--- src/rtl/xfer_sequencer.sv ---
// Frame sequencer around the byte-to-word datapath: loads N_BYTES bytes, starts
// the packer, waits for done, then streams the N_BYTES/2 packed words back out.
module xfer_sequencer #(
  parameter int N_BYTES      = 32,
  parameter int DONE_TIMEOUT = 255
) (
  input  logic                       clk,
  input  logic                       rst_n,
  input  logic                       abort,
  input  logic                       in_valid,
  input  logic [7:0]                 in_data,
  output logic                       in_ready,
  output logic                       out_valid,
  output logic [15:0]                out_data,
  input  logic                       out_ready,
  output logic                       fsm_wr_en,
  output logic [$clog2(N_BYTES)-1:0] fsm_wr_add,
  output logic [7:0]                 fsm_data_wr,
  output logic                       fsm_op_mode,
  output logic [$clog2(N_BYTES)-2:0] fsm_rd_add,
  input  logic [15:0]                fsm_data_out,
  input  logic                       fsm_done,
  output logic                       frame_done,
  output logic                       err
);

  localparam int AW      = $clog2(N_BYTES);
  localparam int WW      = AW - 1;
  localparam int N_WORDS = N_BYTES / 2;

  localparam logic [AW-1:0] LAST_BYTE = AW'(N_BYTES - 1);
  localparam logic [WW-1:0] LAST_WORD = WW'(N_WORDS - 1);
  localparam logic [7:0]    TMO       = 8'(DONE_TIMEOUT);

  typedef enum logic [2:0] {
    S_LOAD,
    S_FLUSH,
    S_START,
    S_WAIT,
    S_RD_ADDR,
    S_RD_CAP,
    S_PRESENT,
    S_ERR
  } state_t;

  state_t          r_state;
  state_t          w_next;

  logic [AW-1:0]   r_bcnt;
  logic [WW-1:0]   r_widx;
  logic [7:0]      r_tcnt;
  logic            r_out_valid;
  logic [15:0]     r_out_data;
  logic            r_wr_en;
  logic [AW-1:0]   r_wr_add;
  logic [7:0]      r_data_wr;
  logic            r_op_mode;
  logic [WW-1:0]   r_rd_add;
  logic            r_err;

  logic            w_in_ready;
  logic            w_accept;
  logic            w_out_hs;
  logic            w_last_byte;
  logic            w_last_word;
  logic            w_timeout;

  // abort masks both handshakes so it wins over any transfer on the same edge
  assign w_in_ready  = (r_state == S_LOAD);
  assign w_accept    = w_in_ready && in_valid && !abort;
  assign w_out_hs    = (r_state == S_PRESENT) && out_ready && !abort;
  assign w_last_byte = (r_bcnt == LAST_BYTE);
  assign w_last_word = (r_widx == LAST_WORD);
  assign w_timeout   = (r_tcnt == TMO);

  always_comb begin
    w_next = r_state;
    if (abort) begin
      w_next = S_LOAD;
    end else begin
      case (r_state)
        S_LOAD:    if (w_accept && w_last_byte) w_next = S_FLUSH;
        S_FLUSH:   w_next = S_START;
        S_START:   w_next = S_WAIT;
        S_WAIT: begin
          if (fsm_done)       w_next = S_RD_ADDR;
          else if (w_timeout) w_next = S_ERR;
        end
        S_RD_ADDR: w_next = S_RD_CAP;
        S_RD_CAP:  w_next = S_PRESENT;
        S_PRESENT: begin
          if (out_ready) w_next = w_last_word ? S_LOAD : S_RD_ADDR;
        end
        S_ERR:     w_next = S_ERR;
        default:   w_next = S_LOAD;
      endcase
    end
  end

  always_ff @(posedge clk or negedge rst_n) begin
    if (!rst_n) begin
      r_state <= S_LOAD;
    end else begin
      r_state <= w_next;
    end
  end

  always_ff @(posedge clk or negedge rst_n) begin
    if (!rst_n) begin
      r_bcnt      <= '0;
      r_widx      <= '0;
      r_tcnt      <= '0;
      r_out_valid <= 1'b0;
      r_out_data  <= '0;
      r_wr_en     <= 1'b0;
      r_wr_add    <= '0;
      r_data_wr   <= '0;
      r_op_mode   <= 1'b0;
      r_rd_add    <= '0;
      r_err       <= 1'b0;
    end else if (abort) begin
      r_bcnt      <= '0;
      r_widx      <= '0;
      r_tcnt      <= '0;
      r_out_valid <= 1'b0;
      r_wr_en     <= 1'b0;
      r_op_mode   <= 1'b0;
      r_err       <= 1'b0;
    end else begin
      // Write port: the strobe trails the accepted byte by one cycle, so the
      // final write lands in FLUSH and never coincides with op_mode in START.
      r_wr_en   <= w_accept;
      r_op_mode <= (r_state == S_FLUSH);
      if (w_accept) begin
        r_wr_add  <= r_bcnt;
        r_data_wr <= in_data;
        r_bcnt    <= r_bcnt + 1'b1;
      end

      if (r_state == S_WAIT) begin
        r_tcnt <= r_tcnt + 1'b1;
      end else begin
        r_tcnt <= '0;
      end

      if ((r_state == S_WAIT) && !fsm_done && w_timeout) begin
        r_err <= 1'b1;
      end

      // Read port: the address is registered on entry to RD_ADDR so the
      // datapath's one-edge read latency lands its word in RD_CAP.
      if ((r_state == S_WAIT) && fsm_done) begin
        r_widx   <= '0;
        r_rd_add <= '0;
      end

      if (r_state == S_RD_CAP) begin
        r_out_data  <= fsm_data_out;
        r_out_valid <= 1'b1;
      end

      if (w_out_hs) begin
        r_out_valid <= 1'b0;
        if (w_last_word) begin
          r_widx <= '0;
          r_bcnt <= '0;
        end else begin
          r_widx   <= r_widx + 1'b1;
          r_rd_add <= r_widx + 1'b1;
        end
      end
    end
  end

  assign in_ready    = w_in_ready;
  assign out_valid   = r_out_valid;
  assign out_data    = r_out_data;
  assign fsm_wr_en   = r_wr_en;
  assign fsm_wr_add  = r_wr_add;
  assign fsm_data_wr = r_data_wr;
  assign fsm_op_mode = r_op_mode;
  assign fsm_rd_add  = r_rd_add;
  assign frame_done  = w_out_hs && w_last_word;
  assign err         = r_err;

endmodule

--- config.mk ---
export PLATFORM = ihp-sg13g2
export DESIGN_NAME = xfer_sequencer
export DESIGN_NICKNAME = d
export VERILOG_FILES = /design/src/rtl/xfer_sequencer.sv
export SDC_FILE = /design/constraint.sdc
export NUM_CORES = 1
export LEC_CHECK = 0
export ABC_AREA = 1
export ABC_CLOCK_PERIOD_IN_PS = 2500
export BUFFER_PORTS_ARGS = -buffer_cell sg13g2_buf_2
export CAP_MARGIN = 20
export CORE_MARGIN = 20
export CORE_UTILIZATION = 50
export DETAILED_ROUTE_END_ITERATION = 10
export GPL_TIMING_DRIVEN = 0
export PLACE_DENSITY = 0.84
export SLEW_MARGIN = 20
export SYNTH_ARGS = -nofsm -noshare
export SYNTH_HDL_FRONTEND = slang
export SYNTH_SLANG_ARGS = --single-unit
--- constraint.sdc ---
create_clock -name clk -period 2.5 [get_ports clk]
set_clock_uncertainty 0.1 [all_clocks]
set_input_delay 0.25 -clock clk [delete_from_list [all_inputs] [get_ports clk]]
set_output_delay 0.25 -clock clk [all_outputs]
set_load 0.02 [all_outputs]
==> results of run 1 <==
==> power groups by stage <==
stage	clock network (mW)	registers [mW]	logic [mW]
3_3_place_gp	0	1.34	0.192
4_1_cts	0.762	1.33	0.202
6_report	0.746	1.33	0.208
2_1_floorplan	0	1.37	0.0759
5_1_grt	0.799	1.34	0.228
3_5_place_dp	0	1.34	0.200
==> worst max path at each step <==
stage / startpoint / to / slack [ns] / depth (start not counted)
floorplan: in_valid / r_state[2]$_DFFE_PN0P_ / 1.29 / 10
global placement: in_valid / r_state[2]$_DFFE_PN0P_ / 1.08 / 11
detailed placement: in_valid / r_state[2]$_DFFE_PN0P_ / 0.96 / 12
CTS: r_state[1]$_DFFE_PN0P_ / frame_done / 0.88 / 9
global route: r_state[1]$_DFFE_PN0P_ / frame_done / 0.75 / 9
finish: r_state[1]$_DFFE_PN0P_ / frame_done / 0.89 / 9
==> area by class of cell <==
type	count	area [sq um]
buffer	2	16.3
fill	401	2790
multi-input combinational	130	1390
clock inverter	7	38.1
inverter	37	201
sequential	57	2790
clock buffer	17	392
timing repair buffer	91	875
==> what timing repair did <==
action	in CTS	in global routing
endpoints found under the hold margin	0	10
hold buffers	0	10
resized for setup	0	0
==> per-layer routing <==
layer,GRT usage [%],vias to the layer above,routed length (um)
Metal5,0,-,0
Metal4,0,0,55
Metal3,9.79,16,3300
Metal2,16.4,808,4550
Metal1,-,1012,-
==> worst max-delay path: stages (launching register included) <==
cell and delay [ns]:
dfrbpq_1 0.21, inv_1 0.07, nor2_1 0.09, inv_1 0.08, nor3_2 0.08, inv_1 0.07
nor2_2 0.10, inv_1 0.07, nor2_1 0.06, buf_2 0.11
==> sequential cells by signal, summed over array words and instances, names as in the netlist <==
signal       cells
err              1
fsm_data_wr      8
fsm_op_mode      1
fsm_rd_add       4
fsm_wr_add       5
fsm_wr_en        1
out_data        16
out_valid        1
r_bcnt           5
r_state          3
r_tcnt           8
r_widx           4
==> cell families (layout without fill, tap and decap cells) <==
logic type / count (synthesis) / in the layout / synth area share (%)
AND/OR/NAND/NOR: 82 / 82 / 16.1
flip-flops: 57 / 57 / 63.5
buffers and inverters: 39 / 154 / 4.95
multiplexers: 26 / 26 / 10.7
AO/OA/AOI/OAI: 22 / 22 / 4.70
==> cells in the mapped netlist <==
library cell	instances
nand2b_1	1
nand2_1	17
nor3_2	4
nor2_1	28
nand4_1	3
inv_1	37
a21oi_1	6
dfrbpq_1	57
o21ai_1	14
and2_1	1
nor3_1	14
a21o_1	2
buf_1	1
buf_2	1
nand2_2	5
nor2_2	2
nand3_1	6
nor2b_1	1
mux2_1	26
==> stage by stage <==
step | cell area (sq um) | total power [mW]
2_1_floorplan | 4400 | 1.45
3_3_place_gp | 5020 | 1.53
3_5_place_dp | 5110 | 1.54
4_1_cts | 5540 | 2.29
5_1_grt | 5700 | 2.36
6_report | 5700 | 2.28
==> impl_metrics.csv, run 1 <==
group,metric,value,unit
sta,worst-slew-pin-transition,0.287,ns
synth,syn_inst,226,
critical_path,crit_arrival,1.26,ns
clocking,cts.clk_slew.worst_paths,0.03,ns
pwr,power.share.switching,17.1,%
die,die-area,17900,sq um
clocking,cts_max_level,4,
pwr,peakVddDrop,3050,uV
min_path,hp-class,"in2reg",
sta,fmax,622,MHz
finish,final_cells,341,
sta,fin_ws,0.894,ns
pwr,p_seq_share,58.2,%
clocking,clock_sinks,57,
run_status,failed_checks,"fanout limit",
clocking,cts_setup_buffers,0,
synth,ys_seq_area_share,63.5,%
finish,drive_gt1_share,28.4,%
pwr,power.switching,0.391,mW
clocking,cts.path.max_buffers,2,
detailed_routing,vias_per_cell,5.38,
finish,final_cell_mix,"69 x buf_2, 57 x dfrbpq_1, 44 x inv_1, 28 x nor2_1, 26 x mux2_1",
place,post-dp-hpwl,6240,um
clocking,root_buffer,"buf_4",
critical_path,crit_path_start_kind,"flip-flop",
synth,synth_nets,256,
critical_path,r2r_start,"r_state[0]$_DFFE_PN0P_",
critical_path,endpoint_kind,"primary output",
global_routing,grt_max_degree,17,
synth,synth_top_area_cell,"dfrbpq_1",
finish,antenna_cells,0,
clocking,cts_made_buffers,17,
detailed_routing,drt_wl_total,7910,um
sta,slew_viol_final,0,
job,cap_viol_max_count,0,
synth,yosysWarnings,1,
synth,synthTopCellsByArea,"dfrbpq_1 63%, mux2_1 11%, nor2_1 4.6%",
die,fp-row-count,24,
critical_path,path_max_fanout,4,
place,dpl_worst_slack,0.964,ns
sta,setup_violations,0,
synth,synth_top_area_share,63.5,%
critical_path,crit_type,"reg2out",
die,well_tap_count,0,
finish,final_nets,366,
pwr,powerDensity,400,nW/um^2
run_status,outcome,"finished, violations left",
synth,postSynthAreaPerCell,19.5,sq um
synth,synth.distinct_cells,19,
detailed_routing,vias,1836,
critical_path,cp.required,2.15,ns
pwr,pwr-share-comb,9.1,%
detailed_routing,route.detailed.drc,0,
pwr,p_leak,214,nW
critical_path,rr_worst_depth,10,
global_routing,antenna_found_initial,0,
finish,area_growth,29.7,%
synth,netlist_area,4400,sq um
detailed_routing,ant_nets,0,
sta,hold_viol_final,0,
finish,final_core_util,67.2,%
global_routing,grt_pass1_vias,1955,
pwr,pwr-share-clk,32.7,%
sta,post-route-min-period,1.61,ns
pwr,internal_power,1.89,mW
sta,min_period_over_period,64.3,%
die,die_w,134,um
die,start_util,51.8,%
sta,drv_fanout,1,
clocking,insertion_delay,0.32,ns
place,gp_congestion,0.492,
sta,slew-limit-headroom,88.6,%
detailed_routing,drtIter0Drc,60,
place,placed_cells,307,
min_path,hold_depth,2,
detailed_routing,drt_first_pass_iters,4,
sta,holdWs,0.0209,ns
global_routing,gr-total-overflow,0,
sta,finalSetupTns,0,ns
min_path,hold_path_end,"err$_DFFE_PN0P_",
global_routing,grt_pass1_wl,12300,um
finish,final_common_cell,"buf_2",
critical_path,r2r_slack,1.08,ns
place,port_buffers,68,
min_path,min_from,"abort",
synth,ys_seq_elements,57,
sta,rsz0062_at_grt,"no",
die,core_area,8490,sq um
detailed_routing,wire_per_inst,23.2,um
die,die_h,134,um
critical_path,worst_r2r_endpoint,"r_state[2]$_DFFE_PN0P_",
global_routing,grt_use_total,6.34,%
die,ios,69,
clocking,cts_tree,"built",
Power figures use the tool's default switching activity.
==> run 2, diff against run 1 <==
Settings changed: ABC_CLOCK_PERIOD_IN_PS 2500 to 1480.
Clock period 2.5 ns to 1.48 ns, I/O delays scaled along.
==> impl_metrics.csv, run 2 (synthesis results as in run 1) <==
group,metric,value,unit
critical_path,crit_type,"in2reg",
sta,hold_viol_final,0,
pwr,p_seq_share,57.7,%
sta,post-route-min-period,1.42,ns
global_routing,gr-total-overflow,0,
clocking,cts.path.max_buffers,2,
pwr,peakVddDrop,4600,uV
clocking,cts_max_level,4,
finish,final_nets,389,
critical_path,endpoint_kind,"flip-flop",
finish,largest_reg_flops,16,
detailed_routing,vias,1970,
finish,drive_gt1_share,28.3,%
place,post-dp-hpwl,6240,um
pwr,powerDensity,646,nW/um^2
detailed_routing,route.detailed.drc,0,
detailed_routing,ant_nets,0,
sta,setup_violations,0,
run_status,failed_checks,"fanout limit",
global_routing,antenna_found_initial,0,
finish,final_cells,364,
pwr,pwr-share-clk,32.5,%
die,start_util,51.8,%
sta,drv_fanout,1,
detailed_routing,wire_per_inst,23.3,um
finish,area_growth,37.0,%
pwr,power.share.switching,17.3,%
pwr,pwr-share-comb,9.8,%
clocking,insertion_delay,0.32,ns
finish,antenna_cells,0,
die,die_h,134,um
detailed_routing,drtIter0Drc,95,
detailed_routing,drt_first_pass_iters,4,
sta,finalSetupTns,0,ns
die,die-area,17900,sq um
sta,min_period_over_period,95.8,%
die,fp-row-count,24,
clocking,root_buffer,"buf_4",
place,dpl_worst_slack,0.0459,ns
clocking,cts_made_buffers,17,
sta,slew_viol_final,0,
die,ios,69,
critical_path,path_max_fanout,8,
pwr,power.switching,0.672,mW
place,port_buffers,68,
sta,fmax,706,MHz
place,placed_cells,307,
clocking,clock_sinks,57,
pwr,p_leak,205,nW
global_routing,grt_max_degree,17,
finish,final_common_cell,"buf_2",
global_routing,grt_use_total,6.71,%
die,die_w,134,um
die,well_tap_count,0,
finish,final_core_util,70.9,%
critical_path,cp.required,1.59,ns
pwr,internal_power,3.22,mW
clocking,cts_tree,"built",
sta,rsz0062_at_grt,"yes",
clocking,cts.clk_slew.worst_paths,0.03,ns
job,cap_viol_max_count,0,
run_status,outcome,"finished, violations left",
critical_path,crit_arrival,1.52,ns
detailed_routing,vias_per_cell,5.41,
finish,final_cell_mix,"69 x buf_2, 55 x dfrbpq_1, 42 x inv_1, 27 x nor2_1, 26 x mux2_1",
global_routing,grt_pass1_wl,13100,um
global_routing,grt_pass1_vias,2024,
place,gp_congestion,0.492,
min_path,hp-class,"in2reg",
sta,fin_ws,0.0627,ns
sta,slew-limit-headroom,88.4,%
critical_path,crit_path_start_kind,"input port",
die,core_area,8490,sq um
detailed_routing,drt_wl_total,8490,um
sta,worst-slew-pin-transition,0.291,ns
run 2: layout make-up:
type                            instances  area, sq um
Sequential cell                        57         2800
Clock buffer                           17          392
Buffer                                  2         16.3
Clock inverter                          7         38.1
Fill cell                             360         2470
Inverter                               37          205
Timing Repair Buffer                  114         1180
Multi-Input combinational cell        130         1390
run 2: metrics by stage:
step                hold WS, ns  instance area, sq um  power (mW)
floorplan                 0.104                  4400        2.44
global placement          0.177                  5020        2.59
detailed placement        0.176                  5110        2.61
CTS                      0.0340                  5950        3.92
global route             0.0382                  6020        4.02
finish                   0.0469                  6020        3.89
run 2: layer usage:
metal | up-vias | global-route usage [%] | routed length [um]
Metal1 | 1061 | - | -
Metal2 | 869 | 18.0 | 4900
Metal3 | 38 | 9.91 | 3440
Metal4 | 2 | 0 | 145
Metal5 | - | 0 | 4
run 2: path summary, 6_finish.rpt:
check | startpoint | end | slack (ns) | depth (start not counted)
max | abort | r_state[2]$_DFFE_PN0P_ | 0.06 | 12
min | fsm_done | r_widx[2]$_DFFE_PN0P_ | 0.05 | 3
max reg2reg | r_state[0]$_DFFE_PN0P_ | r_state[2]$_DFFE_PN0P_ | 0.11 | 10
min reg2reg | err$_DFFE_PN0P_ | err$_DFFE_PN0P_ | 0.18 | 2
max in group asynchronous | rst_n | fsm_data_wr[7]$_DFFE_PN0P_ | 0.63 | 4
min in group asynchronous | rst_n | r_tcnt[2]$_DFF_PN0_ | 0.08 | 2
run 2: what timing repair did:
action / in CTS / in global routing
hold buffers: 25 / 0
resized for setup: 0 / 7
setup buffers: 1 / 7
pin swaps: 1 / 3
endpoints found under the setup margin: 1 / 5
endpoints found under the hold margin: 28 / 0
cloned: 0 / 0
run 2: power groups by stage:
stage | clock network (mW) | logic, mW | registers [mW]
global placement | 0 | 0.324 | 2.26
detailed placement | 0 | 0.338 | 2.27
CTS | 1.29 | 0.382 | 2.25
floorplan | 0 | 0.128 | 2.31
finish | 1.26 | 0.380 | 2.25
global route | 1.35 | 0.414 | 2.26
run 2: critical path: stages:
cell           delay [ns]
dlygate4sd3_1        0.36
buf_2                0.12
nor2_2               0.07
nand2_2              0.06
buf_4                0.11
nor3_2               0.15
nand4_1              0.22
nand2_2              0.09
nand2_2              0.07
nand2_1              0.05
nand2_1              0.05
nand2_1              0.03
==> run 3, diff against run 2 <==
Settings changed: ABC_CLOCK_PERIOD_IN_PS 1480 to 1630, SLEW_MARGIN 20 to unset.
Clock period 1.48 ns to 1.63 ns, I/O delays scaled along.
==> impl_metrics.csv, run 3 (synthesis results as in run 1) <==
group,metric,value,unit
detailed_routing,vias_per_cell,5.32,
sta,hold_viol_final,0,
finish,largest_reg_flops,16,
min_path,hp-class,"in2reg",
finish,final_nets,382,
critical_path,endpoint_kind,"flip-flop",
finish,final_core_util,70.1,%
pwr,pwr-share-comb,9.7,%
clocking,root_buffer,"buf_4",
global_routing,antenna_found_initial,0,
critical_path,crit_arrival,1.59,ns
job,cap_viol_max_count,0,
critical_path,r2r_start,"r_state[0]$_DFFE_PN0P_",
detailed_routing,wire_per_inst,23.4,um
global_routing,gr-total-overflow,0,
sta,slew_viol_final,0,
pwr,power.switching,0.605,mW
die,ios,69,
detailed_routing,ant_nets,0,
finish,drive_gt1_share,27.2,%
place,port_buffers,68,
global_routing,grt_pass1_wl,13100,um
clocking,cts_made_buffers,17,
finish,nFillCells,369,
finish,final_common_cell,"buf_2",
critical_path,r2r_slack,0.21,ns
detailed_routing,drtIter0Drc,57,
place,post-dp-hpwl,6240,um
clocking,cts.clk_slew.worst_paths,0.03,ns
clocking,insertion_delay,0.32,ns
sta,setup_violations,0,
die,start_util,51.8,%
critical_path,critPathLaunch,"abort",
die,die-area,17900,sq um
global_routing,grt_pass1_vias,2022,
die,well_tap_count,0,
global_routing,grt_max_degree,17,
sta,rsz0062_at_grt,"no",
die,fp-row-count,24,
run_status,failed_checks,"fanout limit",
pwr,powerDensity,592,nW/um^2
critical_path,crit_type,"in2reg",
sta,drv_fanout,1,
pwr,p_seq_share,57.8,%
clocking,clock_sinks,57,
pwr,peakVddDrop,5120,uV
min_path,min_from,"fsm_done",
clocking,cts_tree,"built",
run_status,outcome,"finished, violations left",
sta,holdWs,0.0643,ns
detailed_routing,drt_wl_total,8350,um
critical_path,crit_path_start_kind,"input port",
detailed_routing,vias,1898,
pwr,p_leak,207,nW
sta,fmax,672,MHz
finish,area_growth,35.4,%
die,core_area,8490,sq um
die,die_h,134,um
critical_path,path_max_fanout,8,
sta,finalSetupTns,0,ns
global_routing,grt_use_total,6.71,%
sta,slew-limit-headroom,88.3,%
finish,final_cell_mix,"69 x buf_2, 57 x dfrbpq_1, 44 x inv_1, 28 x nor2_1, 26 x mux2_1",
detailed_routing,drt_first_pass_iters,4,
critical_path,cp.required,1.73,ns
clocking,cts.path.max_buffers,2,
pwr,internal_power,2.92,mW
detailed_routing,route.detailed.drc,0,
sta,post-route-min-period,1.49,ns
pwr,power.share.switching,17.2,%
sta,min_period_over_period,91.3,%
sta,worst-slew-pin-transition,0.294,ns
pwr,pwr-share-clk,32.4,%
finish,antenna_cells,0,
die,die_w,134,um
clocking,cts_max_level,4,
place,gp_congestion,0.492,
==> run 3: changes by cell type in the layout (fill, tap and decap cells not counted), sizes merged <==
cell,change
buf,-7
==> run 3: area by class of cell <==
cell class              count  area, sq um  share of cell area, %
flip-flops and latches     57         2790                   46.9
multi-input cells         130         1390                   23.3
repair buffers            107         1130                   18.9
clock buffers              17          392                   6.58
inverters                  37          201                   3.38
clock inverters             7         38.1                  0.640
plain buffers               2         16.3                  0.274
==> run 3: what timing repair did <==
action	in CTS	in global routing
setup buffers	0	1
endpoints found under the hold margin	27	0
setup endpoints to repair	0	1
hold buffers	25	0
gates resized for setup	0	0
==> run 3: power groups by stage <==
| stage | registers (mW) | clock network (mW) | logic (mW) |
|---|---|---|---|
| 2_1_floorplan | 2.10 | 0 | 0.116 |
| 3_3_place_gp | 2.05 | 0 | 0.294 |
| 3_5_place_dp | 2.06 | 0 | 0.307 |
| 4_1_cts | 2.04 | 1.17 | 0.347 |
| 5_1_grt | 2.05 | 1.22 | 0.374 |
| 6_report | 2.04 | 1.14 | 0.343 |
==> run 3: per-layer routing <==
metal / up-vias / GRT usage (%) / routed length, um
Metal1: 1044 / - / -
Metal2: 826 / 18.0 / 4810
Metal3: 28 / 9.91 / 3420
Metal5: - / 0 / 0
Metal4: 0 / 0 / 122
==> run 3: critical path, cell delays in order <==
cell and delay (ns):
dlygate4sd3_1 0.36, buf_2 0.12, nor2_2 0.07, nand2_2 0.06
buf_1 0.17, nor3_2 0.16, nand4_1 0.19, nand2_2 0.08
nand2_2 0.07, nand2_1 0.05, nand2_1 0.06, nand2_1 0.03
==> run 3: final timing paths <==
kind | endpoint | cells after the start
max | r_state[2]$_DFFE_PN0P_ | 12
min | r_widx[2]$_DFFE_PN0P_ | 3
max reg2reg | r_state[2]$_DFFE_PN0P_ | 10
min reg2reg | err$_DFFE_PN0P_ | 2
max in group asynchronous | fsm_data_wr[7]$_DFFE_PN0P_ | 4
min in group asynchronous | r_tcnt[2]$_DFF_PN0_ | 2
==> run 3: stage by stage <==
stage               power [mW]  std cells  worst slack, ns  area (sq um)
global route              3.65        357           0.0173          5950
floorplan                 2.22        226            0.474          4400
CTS                       3.56        356           0.0980          5950
global placement          2.35        294            0.299          5020
detailed placement        2.37        307            0.181          5110
finish                    3.53        357            0.141          5950
